--- src/rtl/coherent_mem_arbiter.sv ---
// Snoopy bus controller: round-robin arbitration of writebacks, coherent reads and fetches onto one RAM port.
// One IDLE cycle between transactions; every beat stalls until ramstate reports ACCESS.
module coherent_mem_arbiter #(
  parameter int CPUS        = 2,
  parameter int BLOCK_WORDS = 2,
  parameter int WORD_W      = 32
) (
  input  logic                     clk_i,
  input  logic                     rst_ni,
  input  logic [CPUS-1:0]          iREN_i,
  input  logic [CPUS*WORD_W-1:0]   iaddr_i,
  output logic [CPUS-1:0]          iwait_o,
  output logic [CPUS*WORD_W-1:0]   iload_o,
  input  logic [CPUS-1:0]          dREN_i,
  input  logic [CPUS-1:0]          dWEN_i,
  input  logic [CPUS*WORD_W-1:0]   daddr_i,
  input  logic [CPUS*WORD_W-1:0]   dstore_i,
  output logic [CPUS-1:0]          dwait_o,
  output logic [CPUS*WORD_W-1:0]   dload_o,
  input  logic [CPUS-1:0]          cctrans_i,
  input  logic [CPUS-1:0]          ccwrite_i,
  output logic [CPUS-1:0]          ccwait_o,
  output logic [CPUS-1:0]          ccinv_o,
  output logic [CPUS*WORD_W-1:0]   ccsnoopaddr_o,
  input  logic [1:0]               ramstate_i,
  input  logic [WORD_W-1:0]        ramload_i,
  output logic                     ramREN_o,
  output logic                     ramWEN_o,
  output logic [WORD_W-1:0]        ramaddr_o,
  output logic [WORD_W-1:0]        ramstore_o
);
  localparam int IW = (CPUS > 1) ? $clog2(CPUS) : 1;
  localparam int CW = (BLOCK_WORDS > 1) ? $clog2(BLOCK_WORDS) : 1;
  localparam logic [1:0] RAM_ACCESS = 2'd2;

  typedef enum logic [2:0] {IDLE, WB, SNOOP, C2C, LOAD, IFETCH} state_e;

  state_e        state_q, state_d;
  logic [CW-1:0] cnt_q, cnt_d;
  logic [IW-1:0] req_q, req_d, sup_q, sup_d;
  logic [IW-1:0] rr_wb_q, rr_wb_d, rr_rd_q, rr_rd_d, rr_if_q, rr_if_d;

  logic            access, last_beat;
  logic [CPUS-1:0] rd_req, snoop_sup;
  logic [IW-1:0]   sup_pick;
  logic [WORD_W-1:0] req_daddr, req_dstore, req_iaddr, sup_daddr, sup_dstore;

  assign access     = (ramstate_i == RAM_ACCESS);
  assign last_beat  = (cnt_q == CW'(BLOCK_WORDS - 1));
  assign rd_req     = dREN_i & cctrans_i;
  assign req_daddr  = daddr_i[int'(req_q)*WORD_W +: WORD_W];
  assign req_dstore = dstore_i[int'(req_q)*WORD_W +: WORD_W];
  assign req_iaddr  = iaddr_i[int'(req_q)*WORD_W +: WORD_W];
  assign sup_daddr  = daddr_i[int'(sup_q)*WORD_W +: WORD_W];
  assign sup_dstore = dstore_i[int'(sup_q)*WORD_W +: WORD_W];

  function automatic logic [IW-1:0] rr_pick(input logic [CPUS-1:0] v, input logic [IW-1:0] ptr);
    logic [IW-1:0] pick;
    logic          found;
    pick  = ptr;
    found = 1'b0;
    for (int i = 0; i < CPUS; i++) begin
      int idx;
      idx = (int'(ptr) + i) % CPUS;
      if (!found && v[idx]) begin
        pick  = IW'(idx);
        found = 1'b1;
      end
    end
    return pick;
  endfunction

  function automatic logic [IW-1:0] rr_next(input logic [IW-1:0] g);
    return (int'(g) == CPUS - 1) ? '0 : g + 1'b1;
  endfunction

  // The requester's own cctrans is its request, not a supply answer.
  always_comb begin
    snoop_sup        = cctrans_i;
    snoop_sup[req_q] = 1'b0;
    sup_pick         = '0;
    for (int j = CPUS - 1; j >= 0; j--) begin
      if (snoop_sup[j]) sup_pick = IW'(j);
    end
  end

  always_ff @(posedge clk_i or negedge rst_ni) begin
    if (!rst_ni) begin
      state_q <= IDLE;
      cnt_q   <= '0;
      req_q   <= '0;
      sup_q   <= '0;
      rr_wb_q <= '0;
      rr_rd_q <= '0;
      rr_if_q <= '0;
    end else begin
      state_q <= state_d;
      cnt_q   <= cnt_d;
      req_q   <= req_d;
      sup_q   <= sup_d;
      rr_wb_q <= rr_wb_d;
      rr_rd_q <= rr_rd_d;
      rr_if_q <= rr_if_d;
    end
  end

  always_comb begin
    state_d = state_q;
    cnt_d   = cnt_q;
    req_d   = req_q;
    sup_d   = sup_q;
    rr_wb_d = rr_wb_q;
    rr_rd_d = rr_rd_q;
    rr_if_d = rr_if_q;
    case (state_q)
      IDLE: begin
        if (|dWEN_i) begin
          req_d   = rr_pick(dWEN_i, rr_wb_q);
          rr_wb_d = rr_next(req_d);
          state_d = WB;
        end else if (|rd_req) begin
          req_d   = rr_pick(rd_req, rr_rd_q);
          rr_rd_d = rr_next(req_d);
          state_d = SNOOP;
        end else if (|iREN_i) begin
          req_d   = rr_pick(iREN_i, rr_if_q);
          rr_if_d = rr_next(req_d);
          state_d = IFETCH;
        end
      end
      SNOOP: begin
        if (|snoop_sup) begin
          sup_d   = sup_pick;
          state_d = C2C;
        end else begin
          state_d = LOAD;
        end
      end
      WB, C2C, LOAD: begin
        if (access) begin
          if (last_beat) begin
            cnt_d   = '0;
            state_d = IDLE;
          end else begin
            cnt_d = cnt_q + 1'b1;
          end
        end
      end
      IFETCH: begin
        if (access) state_d = IDLE;
      end
      default: state_d = IDLE;
    endcase
  end

  always_comb begin
    iwait_o       = '1;
    dwait_o       = '1;
    iload_o       = '0;
    dload_o       = '0;
    ccwait_o      = '0;
    ccinv_o       = '0;
    ccsnoopaddr_o = '0;
    ramREN_o      = 1'b0;
    ramWEN_o      = 1'b0;
    ramaddr_o     = '0;
    ramstore_o    = '0;
    case (state_q)
      WB: begin
        ramWEN_o       = 1'b1;
        ramaddr_o      = req_daddr;
        ramstore_o     = req_dstore;
        dwait_o[req_q] = !access;
      end
      SNOOP, C2C, LOAD: begin
        for (int j = 0; j < CPUS; j++) begin
          if (j != int'(req_q)) begin
            ccwait_o[j] = 1'b1;
            ccinv_o[j]  = ccwrite_i[req_q];
            if (state_q != LOAD) ccsnoopaddr_o[j*WORD_W +: WORD_W] = req_daddr;
          end
        end
        if (state_q == C2C) begin
          ramWEN_o                              = 1'b1;
          ramaddr_o                             = sup_daddr;
          ramstore_o                            = sup_dstore;
          dload_o[int'(req_q)*WORD_W +: WORD_W] = sup_dstore;
          dwait_o[req_q]                        = !access;
          dwait_o[sup_q]                        = !access;
        end else if (state_q == LOAD) begin
          ramREN_o                              = 1'b1;
          ramaddr_o                             = req_daddr;
          dload_o[int'(req_q)*WORD_W +: WORD_W] = ramload_i;
          dwait_o[req_q]                        = !access;
        end
      end
      IFETCH: begin
        ramREN_o                              = 1'b1;
        ramaddr_o                             = req_iaddr;
        iload_o[int'(req_q)*WORD_W +: WORD_W] = ramload_i;
        iwait_o[req_q]                        = !access;
      end
      default: ;
    endcase
  end
endmodule

--- config.mk ---
export PLATFORM = asap7
export DESIGN_NAME = coherent_mem_arbiter
export DESIGN_NICKNAME = d
export VERILOG_FILES = /design/src/rtl/coherent_mem_arbiter.sv
export SDC_FILE = /design/constraint.sdc
export NUM_CORES = 1
export LEC_CHECK = 0
export BUFFER_PORTS_ARGS = -buffer_cell BUFx4_ASAP7_75t_R
export CORE_AREA = 1.2 1.2 16.2 16.4
export CORNER = TC
export CTS_CLUSTER_DIAMETER = 30
export CTS_CLUSTER_SIZE = 30
export DETAILED_ROUTE_END_ITERATION = 8
export DIE_AREA = 0 0 17.4 17.6
export PLACE_DENSITY = 0.67
export SYNTH_ARGS = -nofsm -noshare
export SYNTH_HDL_FRONTEND = slang
export SYNTH_SLANG_ARGS = --single-unit
export TNS_END_PERCENT = 1
--- constraint.sdc ---
# times in ps, capacitances in fF
create_clock -name clk_i -period 290 [get_ports clk_i]
set_input_delay 29 -clock clk_i [delete_from_list [all_inputs] [get_ports clk_i]]
set_output_delay 29 -clock clk_i [all_outputs]
set_load 0.5 [all_outputs]
; Word-level counts from Yosys, hierarchy flattened
; Cells that the tools add are included.
[classes]
addsub = 8
n_lt_le_gt_ge = 10
eq_ne = 11
shift = 8
n_mux = 91
bitwise_logic = 11
n_reduce_logical = 24
[op_table]
columns = cell, count
row1 = $mux 64, 5
row2 = $shiftx 64x7->32, 5
row3 = $mux 32, 6
row4 = $and 64x64->64, 2
row5 = $shiftx 32x33->64, 2
row6 = $pmux 32 s3, 1
row7 = $pmux 32 s2, 1
row8 = $shift 32x33->64 const A, 1
row9 = $mux 1, 59
row10 = $neg 6->33, 1
row11 = $mux 3, 7
row12 = $pmux 3 s4, 1
row13 = $lt 1x2->1 const B, 5
row14 = $mux 2, 5
row15 = $lt 2x3->1 const B, 3
row16 = $reduce_and 2->1, 4
row17 = $reduce_and 4->1, 2
row18 = $reduce_or 2->1, 4
row19 = $add 1x1->1 const B, 7
row20 = $eq 3x2->1 const B, 2
row21 = $eq 3x3->1 const B, 2
row22 = $ne 2x2->1 const B, 3
row23 = $reduce_or 3->1, 2
row24 = $logic_and 1x1->1, 5
row25 = other kinds (18), 28
[totals]
regBits = 9
word_cells = 170

; Logic depth before layout (Yosys ltp)
; Gate-level depths: netlist of the first run.
[depth]
depth_word = 17
mapped_depth = 7

; Worst setup path after synthesis of the first run
; No wires, ideal clock.
[synth_path]
path_type = reg-to-output
start = register state_q[1]
end = output ramaddr_o[11]
arrival_ps = 240.5
t_required_ps = 261.0
setup_slack_ps = 20.5
stages_incl_launch_ff = 6
n_path_buf = 2
path_cell_list = DFFASRHQNx1 -> INVx2 -> AND3x1 -> BUFx3 -> BUFx2 -> AO222x2
[synth_between]
elab_chain_cells = 4
word_cells_on_any_way = 9
[synth_rtl]
columns = item, line_no
row1 = from (decl), 38  ; state_e state_q, state_d;
row2 = from (signal assigned), 97  ; state_q <= state_d;
row3 = $eq 3x3->1, "168, 190"
row4 = $mux 32, 190  ; end else if (state_q == LOAD) begin
row5 = $mux 32, 183  ; if (state_q == C2C) begin
row6 = $pmux 32 s3 (*), 168  ; case (state_q)
row7 = to (decl), 29  ; output logic [WORD_W-1:0] ramaddr_o,
; Mark *: on every way between the ends. The rest lies on a longest branch, timed or not.

; Worst setup path in the final report of the first run
[layout_path]
start = register state_q[2]
end = output ramaddr_o[5]
; The elaborated chain is that of the path after synthesis.

==> out/results.txt, run 1 <==
DRT iter0 DRCs = 341
Cells along the critical path = INVx1, BUFx3, AND3x2, BUFx16f, AO222x2, BUFx6f
Worst EP required = 261 ps
Final Wtd Congestion = 0.6180
Seq. cell area = 3.412 um2
Crit. path cell count = 6
Post-DP HPWL = 3.159 mm
Register area share after synthesis = 4.639%
Core footprint = 222.1 um2
Average size of a mapped cell = 0.09551 um2
DR vias/cell = 7.789
Post-synth top area share = 23.79%
Fin worst setup slack = -35.97 ps
Post-layout nets = 1499
Commonest non-fill, non-tap cell in the layout = BUFx4
Global Route Usage Sum = 14.65%
PD cells = 21080 nW/um2
H-tree depth = 1
Worst min-delay path class = input port to async pin
M4 WL post-DR = 643 um
WP buf/inv = 4
CP Capture Type = output port
Fraction of the mapped netlist area in simple logic gates = 43.66%
TritonCTS clock tree = built
Final hold violations = 0
Internal reg-to-reg setup slack = 3 ps
Critical path origin = state_q[2]$_DFFE_PN0P_
ANT nets after route = 0
M2 wire length = 1.320 mm
Setup Viol. Count Final = 262
Top fanout value on the critical path = 47
Cells after Synth = 770
XOR/XNOR Fraction of Synth Area = 0.2181%
Placed cell areas = 126.6 um2
Synth top area cells = AND2x2 24%, AO21x1 20%, AND3x1 16%
Minimum clock period = 326.0 ps
Largest net degree at the start of global routing = 56
Routed via count = 10671
Leakage = 168.7 nW
Max-Cap Viols = 0
PortBufs = 503
Status = finished with violations
Area Overhead vs Synth = 85.31%
Delay-heaviest family, CP = buffers and inverters
Adder-Cell Fraction of Synth Area = 0.1784%
Starting Density = 33.11%
Final Total Pwr = 2.872 mW
Drt pass-1 iters = 4
Startpoint Class = flop
Wirelength per Cell = 3.007 um
Multi-input logic area = 63.47 um2
Largest family of logic cells by synthesized area = simple AND/OR/NAND/NOR gates
Synth Cell Area = 73.54 um2
I/O pin count = 504
FF-to-FF End = state_q[0]$_DFFE_PN0P_
Crit path largest cell delay = 62 ps
Die ar. = 306.2 um2
Area leader, netlist = AND2x2
Crit path DAT = 297 ps
Die X = 17.40 um
Number of global-route vias before repair = 9432
Final worst path period share = 112.4%
Drc violations = 0
Max IR drop VDD = 0.007225 V
Std cell rows = 55
Number of fill cells in the layout = 1337
Proportion of layout cells with a drive suffix above 1 = 66.27%
Crit path to = ramaddr_o[5]
RSZ-0062 raised after global routing = true
Die H = 17.60 um
GRT overflow = 0
Crit path kind = flop to output port
Slew @ Worst Pin = 88.84 ps
Reg2reg path depth = 7
Fin Setup TNS = -6606 ps
Post-synth cell types = 29
CTS Buffer Depth = 2
Clock transition at path regs = 15 ps
First-pass GRT wire length = 5.624 mm
Most frequent cells in the layout = 455 x BUFx4, 179 x AND2x2, 170 x AO21x1
Post-route cell area = 136.3 um2
Compound-Gate Fraction of Synth Area = 40.36%
CTS Buf Count = 3
Pre-CTS WS = 4.942 ps
Final slew viol count = 0
CTS root buffer = BUFx4
Final Skew = 1.738 ps
Final Util = 61.35%
Clk Latency, worst-skew pair = 47 ps
M3 wire length = 1.734 mm
Slowest cell on the critical path = DFFASRHQNx1
# diodes = 0
Reg-to-Reg Start = state_q[2]$_DFFE_PN0P_
Max Clk Rate = 3068 MHz
Slew HR = 72.24%
Routed WL = 4.119 mm
TritonCTS Sinks = 9
Flop and latch count out of synthesis = 9
Ys Warns = 1
Violated checks = negative setup slack
## worst min-delay path by stage
| stage | startpoint | end | slack (ps) |
|---|---|---|---|
| CTS | rst_ni | rr_wb_q$_DFFE_PN0P_ | 18 |
| detailed placement | rst_ni | rr_wb_q$_DFFE_PN0P_ | 32 |
| global route | rst_ni | rr_wb_q$_DFFE_PN0P_ | 17 |
| finish | rst_ni | rr_wb_q$_DFFE_PN0P_ | 17 |
| floorplan | rst_ni | cnt_q$_DFFE_PN0P_ | 8 |
| global placement | rst_ni | rr_wb_q$_DFFE_PN0P_ | 32 |
## through the flow
stage | hold WS (ps) | cells
floorplan | 7.837 | 778
global placement | 32.18 | 1337
detailed placement | 32.33 | 1337
CTS | 17.81 | 1356
global route | 16.96 | 1370
finish | 16.61 | 1370
## synth_stat cells
library cell	instances
NOR2x1	3
TIEHIx1	1
AO32x2	1
INVx3	1
AO21x1	171
AO21x2	1
AND3x1	136
NAND2x2	1
NAND2x1	10
XOR2x2	1
AND4x2	1
OA21x2	6
AO222x2	32
AND4x1	2
AND2x2	200
MAJx2	1
BUFx3	3
AOI21x1	5
INVx2	2
AND5x1	1
OR3x1	3
AO32x1	66
OR2x2	2
BUFx2	93
DFFASRHQNx1	9
OR5x1	3
INVx1	11
OR4x1	2
BUFx6f	2
## flip-flops by register name (all words and copies together), names as in the netlist
signal	cells
rr_wb_q	1
cnt_q	1
sup_q	1
rr_if_q	1
rr_rd_q	1
req_q	1
state_q	3
## routing by layer
metal / vias to the layer above / GRT usage [%] / part of all wire [%]
M1: 3841 / - / -
M2: 5426 / 29.72 / 32
M3: 1059 / 26.13 / 42
M4: 343 / 8.538 / 16
M5: 2 / 8.123 / 10
M6: 0 / 0 / 0
M7: - / 0 / 0
## worst register-to-register path: stages, from the launching register on
cell and delay (ps):
DFFASRHQNx1 60, BUFx3 26, BUFx6f 19, BUFx3 23, AND3x1 32, AND4x2 44
AO32x2 40, OA21x2 26
## layout make-up
class / instances / area share [%]
multi-input combinational: 648 / 46.57
tap: 110 / 2.354
sequential: 9 / 2.503
timing repair buffer: 576 / 47.42
clock buffer: 4 / 0.2782
inverter: 14 / 0.5884
tie: 9 / 0.2889
## report_power, final
| group | switching (mW) | total (mW) | internal, mW |
|---|---|---|---|
| Combinational | 1.12 | 2.76 | 1.64 |
| Sequential | 0.0150 | 0.0806 | 0.0656 |
| Clock | 0.0133 | 0.0352 | 0.0219 |
## repair_timing
action,in CTS,in global routing
pin swaps,15,49
cloned,5,9
setup buffers,8,5
hold buffers,2,0
endpoints found under the hold margin,9,0
endpoints found under the setup margin,263,264
resized for setup,75,116
## logic make-up after synthesis
logic type / after synthesis
simple gates: 364
other cells: 1
xor+xnor: 1
fa+ha+maj: 1
flops: 9
compound gates: 282
buf+inv: 112
Power figures use the tool's default switching activity.
==> run 2, diff against run 1 <==
--- a/config.mk
+++ b/config.mk
@@ -12,7 +12,7 @@
 export CTS_CLUSTER_SIZE = 30
 export DETAILED_ROUTE_END_ITERATION = 8
 export DIE_AREA = 0 0 17.4 17.6
-export PLACE_DENSITY = 0.67
+export PLACE_DENSITY = 0.7
 export SYNTH_ARGS = -nofsm -noshare
 export SYNTH_HDL_FRONTEND = slang
 export SYNTH_SLANG_ARGS = --single-unit
==> out/results.txt, run 2 (synthesis results as in run 1) <==
M3 wire length = 1.687 mm
Clock power share = 1.3%
I/O pin count = 504
Starting Density = 33.11%
ANT nets after route = 0
RSZ-0062 raised after global routing = true
Area Overhead vs Synth = 80.53%
CP Capture Type = output port
Fin worst setup slack = -44.48 ps
Violated checks = negative setup slack
Final Total Pwr = 2.739 mW
Proportion of layout cells with a drive suffix above 1 = 66.08%
# diodes = 0
Final Wtd Congestion = 0.6179
Die ar. = 306.2 um2
Drt pass-1 iters = 4
M4 WL post-DR = 684 um
Global Route Usage Sum = 14.62%
CTS Buf Count = 3
Final hold violations = 0
Net Switching = 1.115 mW
Largest net degree at the start of global routing = 65
Core footprint = 222.1 um2
Routed via count = 10497
Top reg by flops = state_q
Cells along the critical path = INVx2, AND3x2, BUFx16f, AO32x1, BUFx4
Worst EP required = 261 ps
Max IR drop VDD = 0.008169 V
Slew HR = 69.67%
PD cells = 20630 nW/um2
Reg power frac = 3.0%
Placed Instances = 1338
Leakage = 162.1 nW
TritonCTS clock tree = built
Slowest cell on the critical path = DFFASRHQNx1
Most frequent cells in the layout = 464 x BUFx4, 197 x AND2x2, 169 x AO21x1
Status = finished with violations
Number of global-route vias before repair = 9513
Top fanout value on the critical path = 64
Layout Cells excl Fill = 1360
Std cell rows = 55
Max-Cap Viols = 0
Startpoint Class = flop
Crit path kind = flop to output port
Wirelength per Cell = 2.946 um
Crit path DAT = 305 ps
Post-DP HPWL = 3.143 mm
Post-layout nets = 1489
Slew @ Worst Pin = 97.07 ps
Die H = 17.60 um
Setup Viol. Count Final = 249
Switching Share = 40.69%
Worst min-delay path class = input port to async pin
M2 wire length = 1.298 mm
Drc violations = 0
PortBufs = 503
Clk Latency, worst-skew pair = 47 ps
Routed WL = 4.006 mm
Cell-internal power = 1.625 mW
H-tree depth = 1
Commonest non-fill, non-tap cell in the layout = BUFx4
DR vias/cell = 7.718
TritonCTS Sinks = 9
Final worst path period share = 115.3%
DRT iter0 DRCs = 241
Final Skew = 1.899 ps
Clock transition at path regs = 15 ps
Largest register FFs = 3
Max Clk Rate = 2990 MHz
Combinational Power Share = 95.7%
Minimum clock period = 334.5 ps
GRT overflow = 0
Crit path largest cell delay = 76 ps
Final slew viol count = 0
CTS Buffer Depth = 2
CTS root buffer = BUFx4
First-pass GRT wire length = 5.678 mm
Die X = 17.40 um
[run 2: per-layer routing]
layer  vias to the layer above  global-route usage, %
M1                        3821                      -
M2                        5285                  30.19
M3                        1058                  26.57
M4                         331                  9.456
M5                           2                  5.865
M6                           0                      0
M7                           -                      0
[run 2: layout make-up]
type	count	area [um2]
Multi-Input combinational cell	648	62.43
Tap cell	110	3.208
Inverter	14	0.7582
Fill cell	1325	89.36
Sequential cell	9	3.412
Clock buffer	4	0.3791
Tie cell	9	0.3937
Timing Repair inverter	1	0.08748
Timing Repair Buffer	565	62.10
[run 2: critical path, delay by kind of cell, from the launching register on]
kind | cells | cell delay (ps)
AND/OR/NAND/NOR | 1 | 40
buffers and inverters | 3 | 77
AO/OA/AOI/OAI | 1 | 39
flip-flops | 1 | 76
[run 2: worst paths after layout]
check	from	to	slack, ps	depth (start not counted)
setup / recovery	state_q[1]$_DFFE_PN0P_	dload_o[25]	-44	5
hold / removal	rst_ni	rr_wb_q$_DFFE_PN0P_	17	3
setup reg to reg	state_q[0]$_DFFE_PN0P_	state_q[2]$_DFFE_PN0P_	15	6
hold reg to reg	cnt_q$_DFFE_PN0P_	cnt_q$_DFFE_PN0P_	78	1
max in group asynchronous	rst_ni	state_q[0]$_DFFE_PN0P_	258	3
min in group clk_i	iREN_i[1]	rr_if_q$_DFFE_PN0P_	21	3
[run 2: what timing repair did]
item | in CTS | in global routing
pin swaps | 12 | 30
gates cloned | 4 | 3
endpoints found under the hold margin | 9 | 0
endpoints found under the setup margin | 261 | 262
resized for setup | 73 | 57
hold buffers | 2 | 0
setup buffers | 4 | 5
[run 2: power by group through the flow]
stage / logic [mW] / registers, mW / clock network (mW)
after floorplan: 1.47 / 0.0856 / 0
after global placement: 2.33 / 0.0910 / 0
after detailed placement: 2.33 / 0.0916 / 0
after CTS: 2.51 / 0.0825 / 0.0361
after global routing: 2.72 / 0.0842 / 0.0376
final: 2.62 / 0.0827 / 0.0355
[run 2: through the flow]
step	util [%]	hold WS (ps)	cell area (um2)	TNS, ps	setup WS (ps)
finish	59.77	16.66	132.8	-5688	-44.48
global route	59.77	16.89	132.8	-7576	-49.11
CTS	58.81	17.45	130.6	-5157	-38.45
detailed placement	57.03	32.35	126.7	0	3.095
global placement	57.03	32.16	126.7	0	6.888
floorplan	-	7.837	73.89	0	20.49
==> run 3, diff against run 2 <==
--- a/config.mk
+++ b/config.mk
@@ -13,6 +13,7 @@
 export DETAILED_ROUTE_END_ITERATION = 8
 export DIE_AREA = 0 0 17.4 17.6
 export PLACE_DENSITY = 0.7
+export RECOVER_POWER = 100
 export SYNTH_ARGS = -nofsm -noshare
 export SYNTH_HDL_FRONTEND = slang
 export SYNTH_SLANG_ARGS = --single-unit
==> out/results.txt, run 3 (synthesis results as in run 1) <==
Core footprint = 222.1 um2
Max IR drop VDD = 0.008156 V
Proportion of layout cells with a drive suffix above 1 = 66.08%
Setup Viol. Count Final = 245
Global Route Usage Sum = 14.62%
Largest net degree at the start of global routing = 65
Final slew viol count = 0
Top fanout value on the critical path = 64
Status = finished with violations
DR vias/cell = 7.723
WP buf/inv = 3
TritonCTS Sinks = 9
Reg2reg path depth = 6
Internal reg-to-reg setup slack = 14 ps
Clock transition at path regs = 15 ps
Post-DP HPWL = 3.143 mm
M4 WL post-DR = 685 um
Max Clk Rate = 2996 MHz
Most frequent cells in the layout = 464 x BUFx4, 197 x AND2x2, 169 x AO21x1
Final worst path period share = 115.1%
Drt pass-1 iters = 4
Slowest cell on the critical path = DFFASRHQNx1
Worst min-delay path class = input port to async pin
Number of fill cells in the layout = 1326
Routed via count = 10503
Critical path origin = state_q[1]$_DFFE_PN0P_
Worst EP required = 261 ps
CTS root buffer = BUFx4
Startpoint Class = flop
DRT iter0 DRCs = 240
PortBufs = 503
Post-layout nets = 1489
Final Wtd Congestion = 0.6179
Die H = 17.60 um
Starting Density = 33.11%
Max-Cap Viols = 0
Delay-heaviest family, CP = buffers and inverters
Pre-CTS WS = 3.095 ps
M2 wire length = 1.297 mm
Leakage = 162.0 nW
Minimum clock period = 333.8 ps
Fin Setup TNS = -5779 ps
Clk Latency, worst-skew pair = 47 ps
Crit path largest cell delay = 75 ps
Multi-input logic area = 62.43 um2
Crit path DAT = 305 ps
Die ar. = 306.2 um2
Drc violations = 0
CTS Buf Count = 3
Cells along the critical path = INVx2, AND3x2, BUFx16f, AO32x1, BUFx4
Std cell rows = 55
Area Overhead vs Synth = 80.47%
CP Capture Type = output port
Seq. cell area = 3.412 um2
Commonest non-fill, non-tap cell in the layout = BUFx4
TritonCTS clock tree = built
Fin Hold WS = 16.65 ps
Top reg by flops = state_q
Final Total Pwr = 2.737 mW
# diodes = 0
Number of global-route vias before repair = 9513
Crit path kind = flop to output port
PD cells = 20620 nW/um2
FF-to-FF End = state_q[2]$_DFFE_PN0P_
Violated checks = negative setup slack
Final Skew = 1.901 ps
RSZ-0062 raised after global routing = true
Slew @ Worst Pin = 97.08 ps
CTS Buffer Depth = 2
Fin worst setup slack = -43.81 ps
Largest register FFs = 3
Wirelength per Cell = 2.946 um
ANT nets after route = 0
Reg-to-Reg Start = state_q[0]$_DFFE_PN0P_
GRT overflow = 0
Final hold violations = 0
Routed WL = 4.007 mm
Die X = 17.40 um
First-pass GRT wire length = 5.678 mm
Slew HR = 69.66%
M3 wire length = 1.687 mm
H-tree depth = 1
I/O pin count = 504
-- run 3: cell types whose count changed in the layout (fill, tap and decap cells not counted) --
| cell | before | now |
|---|---|---|
| BUFx3 | 25 | 22 |
| BUFx2 | 3 | 6 |
-- run 3: metal layers --
layer  global-route usage (%)  share of wire, %  up-vias
M7                          0                 0        -
M6                          0                 0        0
M5                      5.865               8.4        2
M4                      9.456                17      331
M3                      26.57                42     1060
M2                      30.19                32     5289
M1                          -                 -     3821
-- run 3: report_power, final --
group / internal, mW / leakage (nW) / total, mW / switching (mW)
Sequential: 0.0656 / 1.59 / 0.0826 / 0.0169
Combinational: 1.53 / 160 / 2.62 / 1.08
Clock: 0.0219 / 0.426 / 0.0355 / 0.0136
-- run 3: final cells by class --
type	count	area share, %
tie	9	0.2966
tap	110	2.417
timing repair buffer	565	46.75
sequential	9	2.571
clock buffer	4	0.2856
inverter	14	0.5712
multi-input combinational	648	47.04
timing repair inverter	1	0.06591
-- run 3: timing repair --
action | 4_1_cts | 5_1_grt
resized for setup | 73 | 57
setup endpoints to repair | 261 | 262
endpoints found under the hold margin | 9 | 0
hold buffers | 2 | 0
pin swaps | 12 | 30
setup buffers | 4 | 5
cloned | 4 | 3
-- run 3: worst reg2reg max path: cells and delay by family (launching register included) --
| family | cells | stage delay, ps |
|---|---|---|
| buffers and inverters | 2 | 50 |
| DFF | 1 | 69 |
| and+or+nand+nor | 2 | 74 |
| AOI/OAI and AO/OA | 2 | 67 |
-- run 3: worst max path at each step --
stage	end	slack [ps]	depth (start not counted)
4_1_cts	ramstore_o[30]	-38	7
5_1_grt	ramstore_o[30]	-49	8
3_5_place_dp	ramaddr_o[2]	3	6
6_report	dload_o[25]	-44	5
3_3_place_gp	ramaddr_o[2]	7	6
2_1_floorplan	ramaddr_o[11]	20	5
-- run 3: through the flow --
step                      utilization, %  instance area [um2]  instances
final                              59.75                132.7       1360
after global routing               59.75                132.7       1360
after CTS                          58.81                130.6       1352
after detailed placement           57.03                126.7       1338
after global placement             57.03                126.7       1338
after floorplan                        -                73.89        778
